===== config.mk =====
export PLATFORM = ihp-sg13g2
export DESIGN_NAME = memory_f1_up_writer
export DESIGN_NICKNAME = d
export VERILOG_FILES = /design/src/rtl/memory_f1_up_writer.sv
export SDC_FILE = /design/constraint.sdc
export NUM_CORES = 1
export LEC_CHECK = 0
export BUFFER_PORTS_ARGS = -buffer_cell sg13g2_buf_2
export CAP_MARGIN = 10
export CORE_MARGIN = 20
export CORE_UTILIZATION = 58
export DETAILED_ROUTE_END_ITERATION = 6
export HOLD_SLACK_MARGIN = 0.05
export PLACE_DENSITY = 0.78
export RECOVER_POWER = 100
export SYNTH_ARGS = -nofsm -noshare
export SYNTH_HDL_FRONTEND = slang
export SYNTH_SLANG_ARGS = --single-unit

===== constraint.sdc =====
create_clock -name f1_clk -period 1.21 [get_ports f1_clk]
set_input_delay 0.1815 -clock f1_clk [delete_from_list [all_inputs] [get_ports f1_clk]]
set_output_delay 0.1815 -clock f1_clk [all_outputs]
set_load 0.05 [all_outputs]

===== src/rtl/memory_f1_up_writer.sv =====
// Write-side driver for the upper F1 mercury tank: waits for the target minor
// cycle, then serialises a short or long word LSB first onto f1_mib with the
// tank input and recirculation-clear gates held high for the whole word.
module memory_f1_up_writer #(
  parameter  int unsigned WORD_BITS = 17,
  parameter  int unsigned DIGITS    = 18,
  parameter  int unsigned SLOTS     = 32,
  localparam int unsigned LONG_BITS = 2 * WORD_BITS + 1,
  localparam int unsigned DIG_W     = $clog2(DIGITS),
  localparam int unsigned SLOT_W    = $clog2(SLOTS),
  localparam int unsigned CNT_W     = $clog2(2 * DIGITS)
) (
  input  logic                 f1_clk,
  input  logic                 f1_rst,
  input  logic                 f1_sync,
  input  logic                 wr_req,
  input  logic                 wr_long,
  input  logic [SLOT_W-1:0]    wr_addr,
  input  logic [LONG_BITS-1:0] wr_data,
  output logic                 wr_ack,
  output logic                 wr_done,
  output logic                 wr_err,
  output logic                 busy,
  output logic                 f1_mib,
  output logic                 f1_up_t1_in,
  output logic                 f1_up_t1_clr
);

  typedef enum logic [1:0] {
    ST_IDLE,
    ST_WAIT,
    ST_WRITE
  } state_e;

  state_e                state_q, state_d;
  logic [DIG_W-1:0]      dig_q, dig_d, dig_eff;
  logic [SLOT_W-1:0]     slot_q, slot_d, slot_eff;
  logic                  resync;

  logic [LONG_BITS-1:0]  data_q, data_d;
  logic                  long_q, long_d;
  logic [SLOT_W-1:0]     addr_q, addr_d;
  logic [CNT_W-1:0]      n_q, n_d;

  logic                  ack_q, ack_d;
  logic                  done_q, done_d;
  logic                  err_q, err_d;
  logic                  busy_q, busy_d;
  logic                  mib_q, mib_d;
  logic                  gate_q, gate_d;

  logic [SLOT_W-1:0]     prev_slot;
  logic [CNT_W-1:0]      last_n;
  logic [CNT_W-1:0]      bits_lim;
  logic [CNT_W-1:0]      nxt_n;

  // Effective tank position (sync forces 0,0) and its successor.
  always_comb begin
    dig_eff  = f1_sync ? '0 : dig_q;
    slot_eff = f1_sync ? '0 : slot_q;
    resync   = f1_sync && ((dig_q != '0) || (slot_q != '0));
    dig_d    = dig_eff + DIG_W'(1);
    slot_d   = slot_eff;
    if (dig_eff == DIG_W'(DIGITS - 1)) begin
      dig_d  = '0;
      slot_d = (slot_eff == SLOT_W'(SLOTS - 1)) ? '0 : slot_eff + SLOT_W'(1);
    end
  end

  // Digit/slot position counters.
  always_ff @(posedge f1_clk) begin
    if (f1_rst) begin
      dig_q  <= '0;
      slot_q <= '0;
    end else begin
      dig_q  <= dig_d;
      slot_q <= slot_d;
    end
  end

  // Slot preceding the target, word length and data-bit limit of the latched request.
  always_comb begin
    prev_slot = (addr_q == '0) ? SLOT_W'(SLOTS - 1) : addr_q - SLOT_W'(1);
    last_n    = long_q ? CNT_W'(2 * DIGITS - 1) : CNT_W'(DIGITS - 1);
    bits_lim  = long_q ? CNT_W'(LONG_BITS) : CNT_W'(WORD_BITS);
    nxt_n     = n_q + CNT_W'(1);
  end

  // Next-state and registered-output logic; outputs lead the digit they drive by one cycle.
  always_comb begin
    state_d = state_q;
    data_d  = data_q;
    long_d  = long_q;
    addr_d  = addr_q;
    n_d     = n_q;
    ack_d   = 1'b0;
    done_d  = 1'b0;
    err_d   = 1'b0;
    busy_d  = busy_q;
    mib_d   = 1'b0;
    gate_d  = 1'b0;

    unique case (state_q)
      ST_IDLE: begin
        busy_d = 1'b0;
        if (wr_req) begin
          data_d  = wr_data;
          long_d  = wr_long;
          addr_d  = wr_long ? {wr_addr[SLOT_W-1:1], 1'b0} : wr_addr;
          ack_d   = 1'b1;
          busy_d  = 1'b1;
          state_d = ST_WAIT;
        end
      end
      ST_WAIT: begin
        if ((slot_eff == prev_slot) && (dig_eff == DIG_W'(DIGITS - 1))) begin
          state_d = ST_WRITE;
          n_d     = '0;
          gate_d  = 1'b1;
          mib_d   = data_q[0];
        end
      end
      ST_WRITE: begin
        if (resync) begin
          state_d = ST_IDLE;
          err_d   = 1'b1;
          busy_d  = 1'b0;
        end else if (n_q == last_n) begin
          state_d = ST_IDLE;
          done_d  = 1'b1;
          busy_d  = 1'b0;
        end else begin
          n_d    = nxt_n;
          gate_d = 1'b1;
          mib_d  = (nxt_n < bits_lim) ? data_q[nxt_n] : 1'b0;
        end
      end
      default: begin
        state_d = ST_IDLE;
        busy_d  = 1'b0;
      end
    endcase
  end

  // FSM state, latched request and output registers.
  always_ff @(posedge f1_clk) begin
    if (f1_rst) begin
      state_q <= ST_IDLE;
      data_q  <= '0;
      long_q  <= 1'b0;
      addr_q  <= '0;
      n_q     <= '0;
      ack_q   <= 1'b0;
      done_q  <= 1'b0;
      err_q   <= 1'b0;
      busy_q  <= 1'b0;
      mib_q   <= 1'b0;
      gate_q  <= 1'b0;
    end else begin
      state_q <= state_d;
      data_q  <= data_d;
      long_q  <= long_d;
      addr_q  <= addr_d;
      n_q     <= n_d;
      ack_q   <= ack_d;
      done_q  <= done_d;
      err_q   <= err_d;
      busy_q  <= busy_d;
      mib_q   <= mib_d;
      gate_q  <= gate_d;
    end
  end

  assign wr_ack       = ack_q;
  assign wr_done      = done_q;
  assign wr_err       = err_q;
  assign busy         = busy_q;
  assign f1_mib       = mib_q;
  assign f1_up_t1_in  = gate_q;
  assign f1_up_t1_clr = gate_q;

endmodule


# Word-level counts from Yosys, hierarchy flattened
# Cells that the tools add are included.
[word_totals]
reg_bits = 65
latchBits = 0
mem_bits_rw = 0
rom_bits = 0
inputBits = 45
mem_count = 0
[op_classes]
n_addsub = 4
mul = 0
n_div = 0
n_lt_le_gt_ge = 2
eq_ne = 11
shifts = 0
muxes = 33
n_bitwise = 3
n_reduce_logical = 16
[ops]
columns = ["cell", "n"]
rows = [
  ["$mux 5", 5],
  ["$mux 6", 4],
  ["$mux 1", 14],
  ["$pmux 6 s2", 1],
  ["$add 5x1->5 const B", 2],
  ["$eq 5x5->1 const B", 2],
  ["$reduce_bool 5->1", 2],
  ["$mux 2", 4],
  ["$ne 2x2->1 const B", 4],
  ["$lt 6x7->1 const B", 1],
  ["$add 6x1->6 const B", 1],
  ["$bmux 1 s6", 1],
  ["$eq 6x6->1", 1],
  ["$lt 6x6->1", 1],
  ["$pmux 2 s3", 1],
  ["$reduce_or 2->1", 3],
  ["$eq 5x5->1", 1],
  ["$logic_not 5->1", 1],
  ["$sub 5x1->5 const B", 1],
  ["$pmux 1 s2", 2],
  ["$reduce_and 2->1", 2],
  ["$reduce_and 4->1", 1],
  ["$ne 3x3->1 const B", 1],
  ["$not 1->1", 3],
  ["other kinds (9)", 10],
]

# Depth between registers and ports, before layout
# Gate-level depths: netlist of the first run.
[logic_depth]
depth_word = 7
ltp_mapped = 9
depth_no_buf = 6

# Least setup slack after synthesis of the first run
# OpenSTA, ideal clock, no wires.
[synth_timing]
path_type = "register -> register"
start = "register dig_q[0]"
end = "register n_q[4]"
setup_ps = 123
t_arrival_ps = 955
required_time_ps = 1087
path_slack_ps = 133
path_stages_with_launch = 9
path_buffers = 2
path_cell_list = "dfrbpq_1 nor2b_2 and3_1 buf_2 nand2_2 a21oi_2 and3_1 buf_8 o21ai_1"
[synth_via]
elab_chain_len = 5
word_cells_on_any_way = 9
classes_between = "3 x eq/ne; 1 x mux; 5 x reduce/logical"
[synth_lines]
columns = ["item", "line", "rtl"]
rows = [
  ["start: declaration", "36", "logic [DIG_W-1:0] dig_q, dig_d, dig_eff;"],
  ["start signal: assignment", "76", "dig_q <= dig_d;"],
  ["$mux 5 or $reduce_bool 5->1 (tied branches)", "59, 61", ""],
  ["$eq 5x5->1 or $logic_or 1x1->1 (tied branches)", "116, 61", ""],
  ["$logic_and 1x1->1 (on tied branches)", "116, 61", ""],
  ["$ne 2x2->1 (no source line)", "-", ""],
  ["$reduce_and 4->1 (no source line) *", "-", ""],
  ["end signal: assignment", "164", "n_q <= n_d;"],
  ["end: declaration", "43", "logic [CNT_W-1:0] n_q, n_d;"],
]
# Every way passes the cells marked *; elsewhere a longest branch is shown, timed or not.
# A chain may end at the register's enable or synchronous reset.

# Final worst setup path of the first run
[layout_timing]
start = "input port f1_sync"
end = "register state_q[1]"
[layout_via]
elab_chain_len = 5
word_cells_on_any_way = 11
classes_between = "4 x eq/ne; 4 x mux; 3 x reduce/logical"
[layout_lines]
columns = ["item", "line", "rtl"]
rows = [
  ["start: declaration", "15", "input logic f1_sync,"],
  ["$mux 5 (on tied branches)", "60, 59", ""],
  ["$eq 5x5->1", "116", "if ((slot_eff == prev_slot) && (dig_eff == DIG_W'(DIGITS - 1))) begin"],
  ["$logic_and 1x1->1", "116", ""],
  ["$ne 2x2->1 (no source line)", "-", ""],
  ["$reduce_and 3->1 (no source line)", "-", ""],
  ["end signal: assignment", "160", "state_q <= state_d;"],
  ["end: declaration", "35", "state_e state_q, state_d;"],
]
# Several ways; a longest one is shown, not always the timed one.

==> results.md, run 1 <==
* Hold Violations, Final at 0
* DRC at 0
* Slew margin rel. at 0.908
* Port buffer count at 51
* Comb pwr share at 0.079
* P_leak at 0.182 uW
* Cts bufs inserted at 17
* Synthesized area at 6470 sq um
* Metal3 wire length at 5.56 mm
* CTS Buffer Depth at 2
* Share of layout cells above drive strength 1 at 0.144
* GRT Resource Usage Total at 0.0894
* Diodes inserted at 0
* Pre-CTS WS at -0.0267 ns
* First-pass DRT Iterations at 4
* Status: finished with violations
* DRT iter0 DRCs at 207
* CP Capture Type: flop
* Final Routed Wirelength at 13.5 mm
* Ys flop type: dfrbpq_1
* Starting Density at 0.603
* Setup violators final at 0
* Max rail drop VDD at 18100 uV
* Area growth from synthesis to layout at 35.8%
* Initial antenna violation count at 0
* Die ar. at 21200 sq um
* Register bit total from synthesis at 65
* Worst setup SP type: primary input
* Fin Hold WS at 0.163 ns
* Final core utilization at 0.819
* Sw frac at 0.173
* Area contributors post-synth: dfrbpq_1 49%, nand2_1 11%, a21oi_1 6.7%
* Synth top area share at 0.492
* CP max FO at 4
* Clk pin slew, worst setup/hold paths at 0.03 ns
* Total gr overflow at 0
* Tap cells at 0
* Mapped Cells at 413
* PnR worst setup slack at 0.0571 ns
* Seq/Total Area, Yosys at 0.492
* Worst Hold Class: primary input to flop
* Fillcell total at 429
* Cell-internal power at 4260 uW
* HPWL Detailed at 9.87 mm
* Warnings, synthesis at 1
* Metal4 WL post-DR at 692 um
* WL per Instance at 21.2 um
* Register area at 3200 sq um
* Footprint of the multi-input gates at 2920 sq um
* Least-Margin Pin Slew at 0.230 ns
* Pins Over Slew Limit at 0
* Achievable frequency at 867 MHz
* Yosys top cell by area: dfrbpq_1
* Largest net degree at the start of global routing at 17
* Req. time, crit path at 1.42 ns
* Tcrit/Tclk final at 0.953
* Critical path type: primary input to flop
* Pwr per Cell Area at 586 nW/um^2
* Die Y-Extent at 146 um
* CTS Sinks at 65
* Synth cell types at 36
* Final TNS setup at 0 ns
* # IOs at 52
* Arr. time, crit path at 1.36 ns
* Clock skew at 0.00321 ns
* Detail-routed via count per cell at 5.48
* Die X at 146 um
* Nets at 669
* Vias in the first global route at 3560
* Clock Latency Late Sink at 0.34 ns
* Post-route ant nets at 0
* Metal2 wire length at 7.26 mm
* Seq pwr share at 0.593
* Violated checks: fanout limit
* Power Total at 5150 uW
* Pins over their fanout limit at 1
* Min Tclk post-route at 1.15 ns
* H-Tree Depth at 4
* Number of cell rows at 27
* CTS tree: built
* Syn_area_per_cell at 15.7 sq um
* First-pass GRT wire length at 21.8 mm
* Routability congestion estimate at 0.492
* Total number of vias at 3489
* NetSw at 893 uW
* Max-cap check violation count at 0
* Area of the core at 10700 sq um
* Clock network fraction of design power at 0.328
* Clock root cell: buf_4
==> timing repair <==
action	CTS	global route
setup buffers	0	3
hold endpoints to repair	43	0
endpoints found under the setup margin	1	10
resized for setup	4	15
hold buffers	44	0
pin swaps	0	10
==> kinds of logic after synthesis <==
logic type | share of synthesized area
XOR/XNOR | 0.0336
other | 0.00112
AND/OR/NAND/NOR | 0.260
AO/OA/AOI/OAI | 0.133
multiplexers | 0.0230
flip-flops | 0.492
buffers and inverters | 0.0577
==> metrics by stage <==
step           cells  cell area [sq um]
2_1_floorplan    477               6940
3_3_place_gp     558               7540
3_5_place_dp     558               7540
4_1_cts          634               8750
5_1_grt          637               8790
6_report         637               8790
==> synth_stat cells (all sizes together), types with 5 or more instances <==
master / instances
nand3: 16
nor3: 13
buf: 30
a21oi: 49
xor2: 8
o21ai: 23
nor2: 26
a221oi: 5
inv: 8
nand2: 96
xnor2: 7
and2: 7
nor2b: 13
dfrbpq: 65
nand2b: 6
nand4: 5
a22oi: 7
==> critical path, stage by stage <==
cell           delay, ns
dlygate4sd3_1       0.37
buf_2               0.10
nor2_1              0.07
nand2_1             0.06
a21o_1              0.13
o21ai_1             0.12
buf_2               0.11
nand3_1             0.13
a21oi_1             0.10
==> sequential cells by signal, indices dropped and copies added (netlist names) <==
| signal | cells |
|---|---|
| addr_q | 5 |
| busy | 1 |
| data_q | 35 |
| dig_q | 5 |
| f1_mib | 1 |
| f1_up_t1_clr | 1 |
| long_q | 1 |
| n_q | 6 |
| slot_q | 5 |
| state_q | 2 |
| wr_ack | 1 |
| wr_done | 1 |
| wr_err | 1 |
==> power by group through the flow <==
| stage | Clock [uW] | Combinational, uW | Sequential, uW |
|---|---|---|---|
| floorplan | 0 | 190 | 3080 |
| global placement | 0 | 297 | 3080 |
| detailed placement | 0 | 306 | 3080 |
| CTS | 1710 | 396 | 3050 |
| global route | 1800 | 449 | 3060 |
| finish | 1690 | 408 | 3060 |
==> final timing paths <==
kind,startpoint,end,cells past startpoint,slack (ns)
max reg2reg,n_q[4],f1_mib,7,0.06
max,f1_sync,state_q[1],9,0.06
min reg2reg,data_q[7],data_q[7],2,0.30
min,wr_req,busy,3,0.16
==> layout make-up <==
type	count	area share
flip-flops and latches	65	0.364
multi-input cells	309	0.332
repair buffers	158	0.191
tie cells	65	0.0537
clock buffers	17	0.0446
clock inverters	15	0.00929
inverters	8	0.00516
==> cell usage in the layout, fill, tap and decap left out, types with 2 or more instances in the layout <==
cell,count
a21o_1,4
a21oi_1,48
a221oi_1,5
a22oi_1,7
and2_1,7
and3_1,3
buf_1,58
buf_2,52
buf_4,4
buf_8,17
dfrbpq_1,57
dfrbpq_2,8
dlygate4sd3_1,44
inv_1,22
mux2_1,4
mux4_1,2
nand2_1,94
nand2_2,2
nand2b_1,5
nand3_1,16
nand3b_1,3
nand4_1,5
nor2_1,26
nor2b_1,11
nor2b_2,2
nor3_1,11
nor3_2,2
nor4_1,4
o21ai_1,23
or3_1,4
tiehi,65
xnor2_1,7
xor2_1,8
==> routing by layer <==
| metal | vias to the layer above | GRT usage | part of all wire |
|---|---|---|---|
| Metal3 | 136 | 0.130 | 0.41 |
| Metal1 | 1829 | - | - |
| Metal4 | 2 | 0.00130 | 0.051 |
| Metal2 | 1522 | 0.240 | 0.54 |
| Metal5 | - | 0 | 0.00067 |
No activity file was read; power rests on OpenSTA's default activity.
==> run 2: changes to the inputs <==
--- a/config.mk
+++ b/config.mk
@@ -6,13 +6,14 @@
 export NUM_CORES = 1
 export LEC_CHECK = 0
 export BUFFER_PORTS_ARGS = -buffer_cell sg13g2_buf_2
-export CAP_MARGIN = 10
+export CAP_MARGIN = 20
 export CORE_MARGIN = 20
-export CORE_UTILIZATION = 58
+export CORE_UTILIZATION = 55
 export DETAILED_ROUTE_END_ITERATION = 6
 export HOLD_SLACK_MARGIN = 0.05
-export PLACE_DENSITY = 0.78
+export PLACE_DENSITY = 0.74
 export RECOVER_POWER = 100
+export SLEW_MARGIN = 10
 export SYNTH_ARGS = -nofsm -noshare
 export SYNTH_HDL_FRONTEND = slang
 export SYNTH_SLANG_ARGS = --single-unit
==> run 2 against run 1 <==
Effect of this change: cell count shrank 1.6%; clock-buffer cell count unchanged; final area fell by 0.83%; largest cell class unchanged; via count shrank 1.6%; the flow still finishes with violations (fanout limit); largest power group unchanged; critical path depth down 2; worst setup slack lost 0.0085 ns; clock skew grew 0.0054 ns; total power shrank 0.52%; utilization shrank 2.8 points; sequential cell count stayed put; clock power about the same; critical path type is now flop to flop; non-clock buffer count fell by 10.
==> results.md, run 2 (synthesis results as in run 1) <==
* P_leak at 0.194 uW (was 0.182 uW)
* Clock skew at 0.00857 ns (was 0.00321 ns)
* Cell-internal power at 4260 uW (about the same)
* DRT iter0 DRCs at 193 (was 207)
* Slew margin rel. at 0.909 (was 0.908)
* First-pass GRT wire length at 21.0 mm (was 21.8 mm)
* CP max stage cell: dfrbpq_1 (was dlygate4sd3_1)
* DRC at 0 (unchanged)
* Max reg flops at 35 (unchanged)
* Nets at 659 (was 669)
* Cts bufs inserted at 17 (unchanged)
* CP dominant cell by count: a22oi_1 (was buf_2)
* Commonest non-fill, non-tap cells in the layout: 94 x nand2_1, 65 x tiehi, 59 x dfrbpq_1 (was 94 x nand2_1, 65 x tiehi, 58 x buf_1)
* Pwr per Cell Area at 588 nW/um^2 (was 586 nW/um^2)
* Area of the core at 11000 sq um (was 10700 sq um)
* Top Registers: data_q x35, n_q x6 (unchanged)
* Fillcell total at 503 (was 429)
* WL per Instance at 21.2 um (about the same)
* CTS tree: built (unchanged)
* Crit path cell chain: buf_1 > nor2b_1 > a22oi_1 > a221oi_1 > or3_1 > a22oi_1 > o21ai_1 (was dlygate4sd3_1 > buf_2 > nor2_1 > nand2_1 > a21o_1 > o21ai_1 > buf_2 > nand3_1 > a21oi_1)
* Total number of vias at 3433 (was 3489)
* Buf/Inv on CP at 1 (was 3)
* Max-cap check violation count at 0 (unchanged)
* Clock root cell: buf_4 (unchanged)
* Die Y-Extent at 148 um (was 146 um)
* Routability congestion estimate at 0.512 (was 0.492)
* Tap cells at 0 (unchanged)
* Port buffer count at 51 (unchanged)
* CTS Buffer Depth at 2 (unchanged)
* Detail-routed via count per cell at 5.48 (about the same)
* Pins Over Slew Limit at 0 (unchanged)
* HPWL Detailed at 9.78 mm (was 9.87 mm)
* CTS Sinks at 65 (unchanged)
* Final Routed Wirelength at 13.3 mm (was 13.5 mm)
* Vias in the first global route at 3466 (was 3560)
* H-Tree Depth at 4 (unchanged)
* Achievable frequency at 861 MHz (was 867 MHz)
* Seq pwr share at 0.596 (was 0.593)
* Area growth from synthesis to layout at 34.6% (was 35.8%)
* Register area at 3200 sq um (about the same)
* Placed Cells at 551 (was 558)
* Most common cell after layout, fill and taps aside: nand2_1 (unchanged)
* Violated checks: fanout limit (unchanged)
* Setup violators final at 0 (unchanged)
* RSZ-0062 raised after global routing: true
* Critical path type: flop to flop (was primary input to flop)
* Largest Register: data_q (unchanged)
* Arr. time, crit path at 1.36 ns (about the same)
* Pins over their fanout limit at 1 (unchanged)
* Final core utilization at 0.791 (was 0.819)
* Clock Latency Late Sink at 0.33 ns (was 0.34 ns)
* Hold Violations, Final at 0 (unchanged)
* GRT Resource Usage Total at 0.0838 (was 0.0894)
* Total gr overflow at 0 (unchanged)
* Share of layout cells above drive strength 1 at 0.145 (was 0.144)
* Min Tclk post-route at 1.16 ns (was 1.15 ns)
* Die ar. at 22000 sq um (was 21200 sq um)
* Least-Margin Pin Slew at 0.229 ns (was 0.230 ns)
* Cell Count, Final, Fillers Out at 627 (was 637)
* First-pass DRT Iterations at 4 (unchanged)
* Footprint of the multi-input gates at 2920 sq um (about the same)
* CP max FO at 5 (was 4)
* # IOs at 52 (unchanged)
* Comb pwr share at 0.078 (was 0.079)
* Initial antenna violation count at 0 (unchanged)
* Clk pin slew, worst setup/hold paths at 0.03 ns (about the same)
* Clock network fraction of design power at 0.326 (was 0.328)
* Critical Path Max Stage Delay at 0.23 ns (was 0.37 ns)
* Diodes inserted at 0 (unchanged)
* Post-route ant nets at 0 (unchanged)
* CP delay by family, top: compound AO/OA/AOI/OAI gates (was buffers and inverters)
* Tcrit/Tclk final at 0.960 (was 0.953)
* Sw frac at 0.170 (was 0.173)
* Largest net degree at the start of global routing at 17 (unchanged)
* Number of cell rows at 27 (unchanged)
* Max rail drop VDD at 12800 uV (was 18100 uV)
* Status: finished with violations (unchanged)
* Worst Hold Class: primary input to flop (unchanged)
* Die X at 148 um (was 146 um)
* Starting Density at 0.587 (was 0.603)
* Worst setup SP type: flop (was primary input)
* NetSw at 870 uW (was 893 uW)
* Req. time, crit path at 1.41 ns (was 1.42 ns)
* CP Capture Type: flop (unchanged)
run 2: what timing repair did:
action,CTS,global route
endpoints found under the hold margin,44,0
cloned,0,0
resized for setup,2,16
setup buffers,1,1
endpoints found under the setup margin,1,11
pin swaps,2,5
hold buffers,42,0
run 2: routing by layer:
layer   routed length (um)  up-vias  track usage
Metal2                6980     1523        0.212
Metal3                5730       97        0.131
Metal4                 576        2      0.00106
Metal5                  17        -            0
Metal1                   -     1811            -
run 2: final timing paths:
path,start,end,slack (ns),cells after the start
setup reg to reg,n_q[4],f1_mib,0.05,7
hold reg to reg,data_q[28],data_q[28],0.30,2
hold / removal,f1_sync,dig_q[0],0.07,3
setup / recovery,n_q[4],f1_mib,0.05,7
run 2: worst reg2reg max path: stages (launching register included):
cell and delay, ns:
dfrbpq_1 0.23, buf_1 0.12, nor2b_1 0.13, a22oi_1 0.10, a221oi_1 0.17, or3_1 0.11
a22oi_1 0.07, o21ai_1 0.10
run 2: power groups by stage:
| stage | Clock [uW] | Combinational [uW] | Sequential [uW] |
|---|---|---|---|
| 3_3_place_gp | 0 | 302 | 3080 |
| 4_1_cts | 1700 | 394 | 3050 |
| 2_1_floorplan | 0 | 190 | 3080 |
| 6_report | 1670 | 401 | 3060 |
| 5_1_grt | 1790 | 441 | 3060 |
| 3_5_place_dp | 0 | 311 | 3080 |
run 2: area by class of cell:
| type | instances | share of cell area |
|---|---|---|
| Clock buffer | 17 | 0.0450 |
| Clock inverter | 15 | 0.00937 |
| Inverter | 8 | 0.00520 |
| Multi-Input combinational cell | 309 | 0.336 |
| Sequential cell | 65 | 0.367 |
| Tie cell | 65 | 0.0541 |
| Timing Repair Buffer | 148 | 0.184 |
run 2: stage by stage:
step / instance area [sq um] / hold slack [ns] / setup TNS [ns] / setup WS, ns / total power (uW)
finish: 8720 / 0.0746 / 0 / 0.0486 / 5130
global route: 8720 / 0.0539 / -0.00290 / -0.00290 / 5300
CTS: 8700 / 0.0523 / 0 / 0.00109 / 5150
detailed placement: 7530 / 0.290 / -0.0483 / -0.0483 / 3390
global placement: 7530 / 0.286 / 0 / 0.0326 / 3380
floorplan: 6940 / 0.275 / 0 / 0.133 / 3270
==> run 3: changes to the inputs <==
--- a/config.mk
+++ b/config.mk
@@ -7,7 +7,6 @@
 export LEC_CHECK = 0
 export BUFFER_PORTS_ARGS = -buffer_cell sg13g2_buf_2
 export CAP_MARGIN = 20
-export CORE_MARGIN = 20
 export CORE_UTILIZATION = 55
 export DETAILED_ROUTE_END_ITERATION = 6
 export HOLD_SLACK_MARGIN = 0.05
==> run 3 against run 2 <==
Effect of this change: final area up 0.73%; the flow still finishes with violations (fanout limit); critical path depth fell by 1; worst setup slack better by 0.012 ns; die area is 6.6% lower; worst hold slack improved by 0.11 ns; wire length hardly changed; largest cell class unchanged; fmax rose by 1.1%.
==> results.md, run 3 (synthesis results as in run 1) <==
* Status: finished with violations (unchanged)
* Violated checks: fanout limit (unchanged)
* Placed Cells at 553 (was 551)
* Post-route ant nets at 0 (unchanged)
* CTS tree: built (unchanged)
* Footprint of the multi-input gates at 2930 sq um (was 2920 sq um)
* Final core utilization at 0.768 (was 0.791)
* Clock Latency Late Sink at 0.33 ns (about the same)
* Max-cap check violation count at 0 (unchanged)
* Power Total at 5140 uW (was 5130 uW)
* # IOs at 52 (unchanged)
* Hold Violations, Final at 0 (unchanged)
* Detail-routed via count per cell at 5.54 (was 5.48)
* Max rail drop VDD at 8850 uV (was 12800 uV)
* Diodes inserted at 0 (unchanged)
* Worst setup SP type: flop (unchanged)
* Final Routed Wirelength at 13.3 mm (about the same)
* Tcrit/Tclk final at 0.950 (was 0.960)
* NetSw at 878 uW (was 870 uW)
* Commonest non-fill, non-tap cells in the layout: 94 x nand2_1, 65 x tiehi, 60 x dfrbpq_1 (was 94 x nand2_1, 65 x tiehi, 59 x dfrbpq_1)
* Metal3 wire length at 5.58 mm (was 5.73 mm)
* Fin Hold WS at 0.181 ns (was 0.0746 ns)
* Comb pwr share at 0.081 (was 0.078)
* P_leak at 0.226 uW (was 0.194 uW)
* Die X at 143 um (was 148 um)
* Metal4 WL post-DR at 437 um (was 576 um)
* Most common cell after layout, fill and taps aside: nand2_1 (unchanged)
* Die ar. at 20600 sq um (was 22000 sq um)
* Metal2 wire length at 7.28 mm (was 6.98 mm)
* CTS Sinks at 65 (unchanged)
* Area of the core at 11400 sq um (was 11000 sq um)
* Min Tclk post-route at 1.15 ns (was 1.16 ns)
* Largest net degree at the start of global routing at 17 (unchanged)
* First-pass GRT wire length at 21.3 mm (was 21.0 mm)
* Finished Cell Area at 8780 sq um (was 8720 sq um)
* Setup violators final at 0 (unchanged)
* Die Y-Extent at 143 um (was 148 um)
* Clock skew at 0.00402 ns (was 0.00857 ns)
* Area growth from synthesis to layout at 35.6% (was 34.6%)
* Pwr per Cell Area at 586 nW/um^2 (was 588 nW/um^2)
* Fillcell total at 497 (was 503)
* H-Tree Depth at 4 (unchanged)
* WL per Instance at 21.1 um (was 21.2 um)
* Starting Density at 0.566 (was 0.587)
* Total gr overflow at 0 (unchanged)
* Port buffer count at 51 (unchanged)
* Achievable frequency at 870 MHz (was 861 MHz)
* Vias in the first global route at 3503 (was 3466)
* Setup crit start: n_q[3] (was n_q[4])
* Seq pwr share at 0.594 (was 0.596)
* Cell-internal power at 4260 uW (about the same)
* Reg2reg start: n_q[3] (was n_q[4])
* CP Capture Type: flop (unchanged)
* Largest Register: data_q (unchanged)
* Clk pin slew, worst setup/hold paths at 0.03 ns (about the same)
* DRC at 0 (unchanged)
* Register area at 3190 sq um (was 3200 sq um)
* Total number of vias at 3488 (was 3433)
* RSZ-0062 raised after global routing: true (unchanged)
* HPWL Detailed at 9.60 mm (was 9.78 mm)
* Arr. time, crit path at 1.35 ns (was 1.36 ns)
* Hold_sp: wr_req (was f1_sync)
* Max reg flops at 35 (unchanged)
* Clock network fraction of design power at 0.325 (was 0.326)
* Cell Count, Final, Fillers Out at 630 (was 627)
* Routability congestion estimate at 0.501 (was 0.512)
* Pins over their fanout limit at 1 (unchanged)
* GRT Resource Usage Total at 0.0920 (was 0.0838)
* Cts bufs inserted at 17 (unchanged)
* Sw frac at 0.171 (was 0.170)
* CTS Buffer Depth at 2 (unchanged)
* DRT iter0 DRCs at 132 (was 193)
* Clock root cell: buf_4 (unchanged)
* Slew margin rel. at 0.910 (was 0.909)
* CP max FO at 8 (was 5)
* Worst Hold Class: primary input to flop (unchanged)
* Tap cells at 0 (unchanged)
* Share of layout cells above drive strength 1 at 0.146 (was 0.145)
* First-pass DRT Iterations at 4 (unchanged)
* Number of cell rows at 28 (was 27)
* Critical path type: flop to flop (unchanged)
* Req. time, crit path at 1.41 ns (about the same)
* Top Registers: data_q x35, n_q x6 (unchanged)
* Initial antenna violation count at 0 (unchanged)
* R2r setup slk at 0.06 ns (was 0.05 ns)
* Least-Margin Pin Slew at 0.227 ns (was 0.229 ns)
* Nets at 662 (was 659)
* Post-DP Area at 7620 sq um (was 7530 sq um)
* Pins Over Slew Limit at 0 (unchanged)
==> run 3: changes by cell type in the layout (fill, tap and decap cells not counted), sizes merged <==
| cell | previous run | this run |
|---|---|---|
| buf | 123 | 125 |
| dlygate4sd3 | 42 | 43 |
==> run 3: power groups by stage <==
stage	registers, uW	logic (uW)	clock network (uW)
4_1_cts	3050	414	1700
6_report	3050	416	1670
3_3_place_gp	3080	319	0
5_1_grt	3060	459	1810
3_5_place_dp	3080	328	0
2_1_floorplan	3080	190	0
==> run 3: what timing repair did <==
action                     CTS  global route
setup endpoints to repair    0            10
hold endpoints to repair    43             0
hold buffers                43             0
setup buffers                0             2
resized for setup            0            11
==> run 3: path summary, 6_finish.rpt <==
kind | endpoint | depth (start not counted)
min reg2reg | data_q[5] | 2
min | data_q[8] | 4
max | f1_mib | 6
max reg2reg | f1_mib | 6
==> run 3: per-layer routing <==
| layer | vias up | share of wire | GRT usage |
|---|---|---|---|
| Metal4 | 0 | 0.033 | 0 |
| Metal2 | 1573 | 0.55 | 0.243 |
| Metal5 | - | 0 | 0 |
| Metal3 | 101 | 0.42 | 0.137 |
| Metal1 | 1814 | - | - |
==> run 3: critical path: stages (launching register included) <==
cell	delay, ns
dfrbpq_2	0.24
nand4_1	0.17
o21ai_1	0.17
nand2_1	0.12
o21ai_1	0.06
nand3_1	0.14
o21ai_1	0.12
==> run 3: cell type report <==
type | instances | share of cell area
flip-flops and latches | 65 | 0.364
multi-input cells | 309 | 0.333
repair buffers | 151 | 0.190
tie cells | 65 | 0.0537
clock buffers | 17 | 0.0446
clock inverters | 15 | 0.00930
inverters | 8 | 0.00517
==> run 3: metrics by stage <==
step                      setup TNS, ns  setup WS [ns]
final                                 0         0.0608
after global routing            -0.0142        -0.0130
after CTS                             0         0.0267
after detailed placement              0         0.0352
after global placement                0         0.0527
after floorplan                       0          0.133
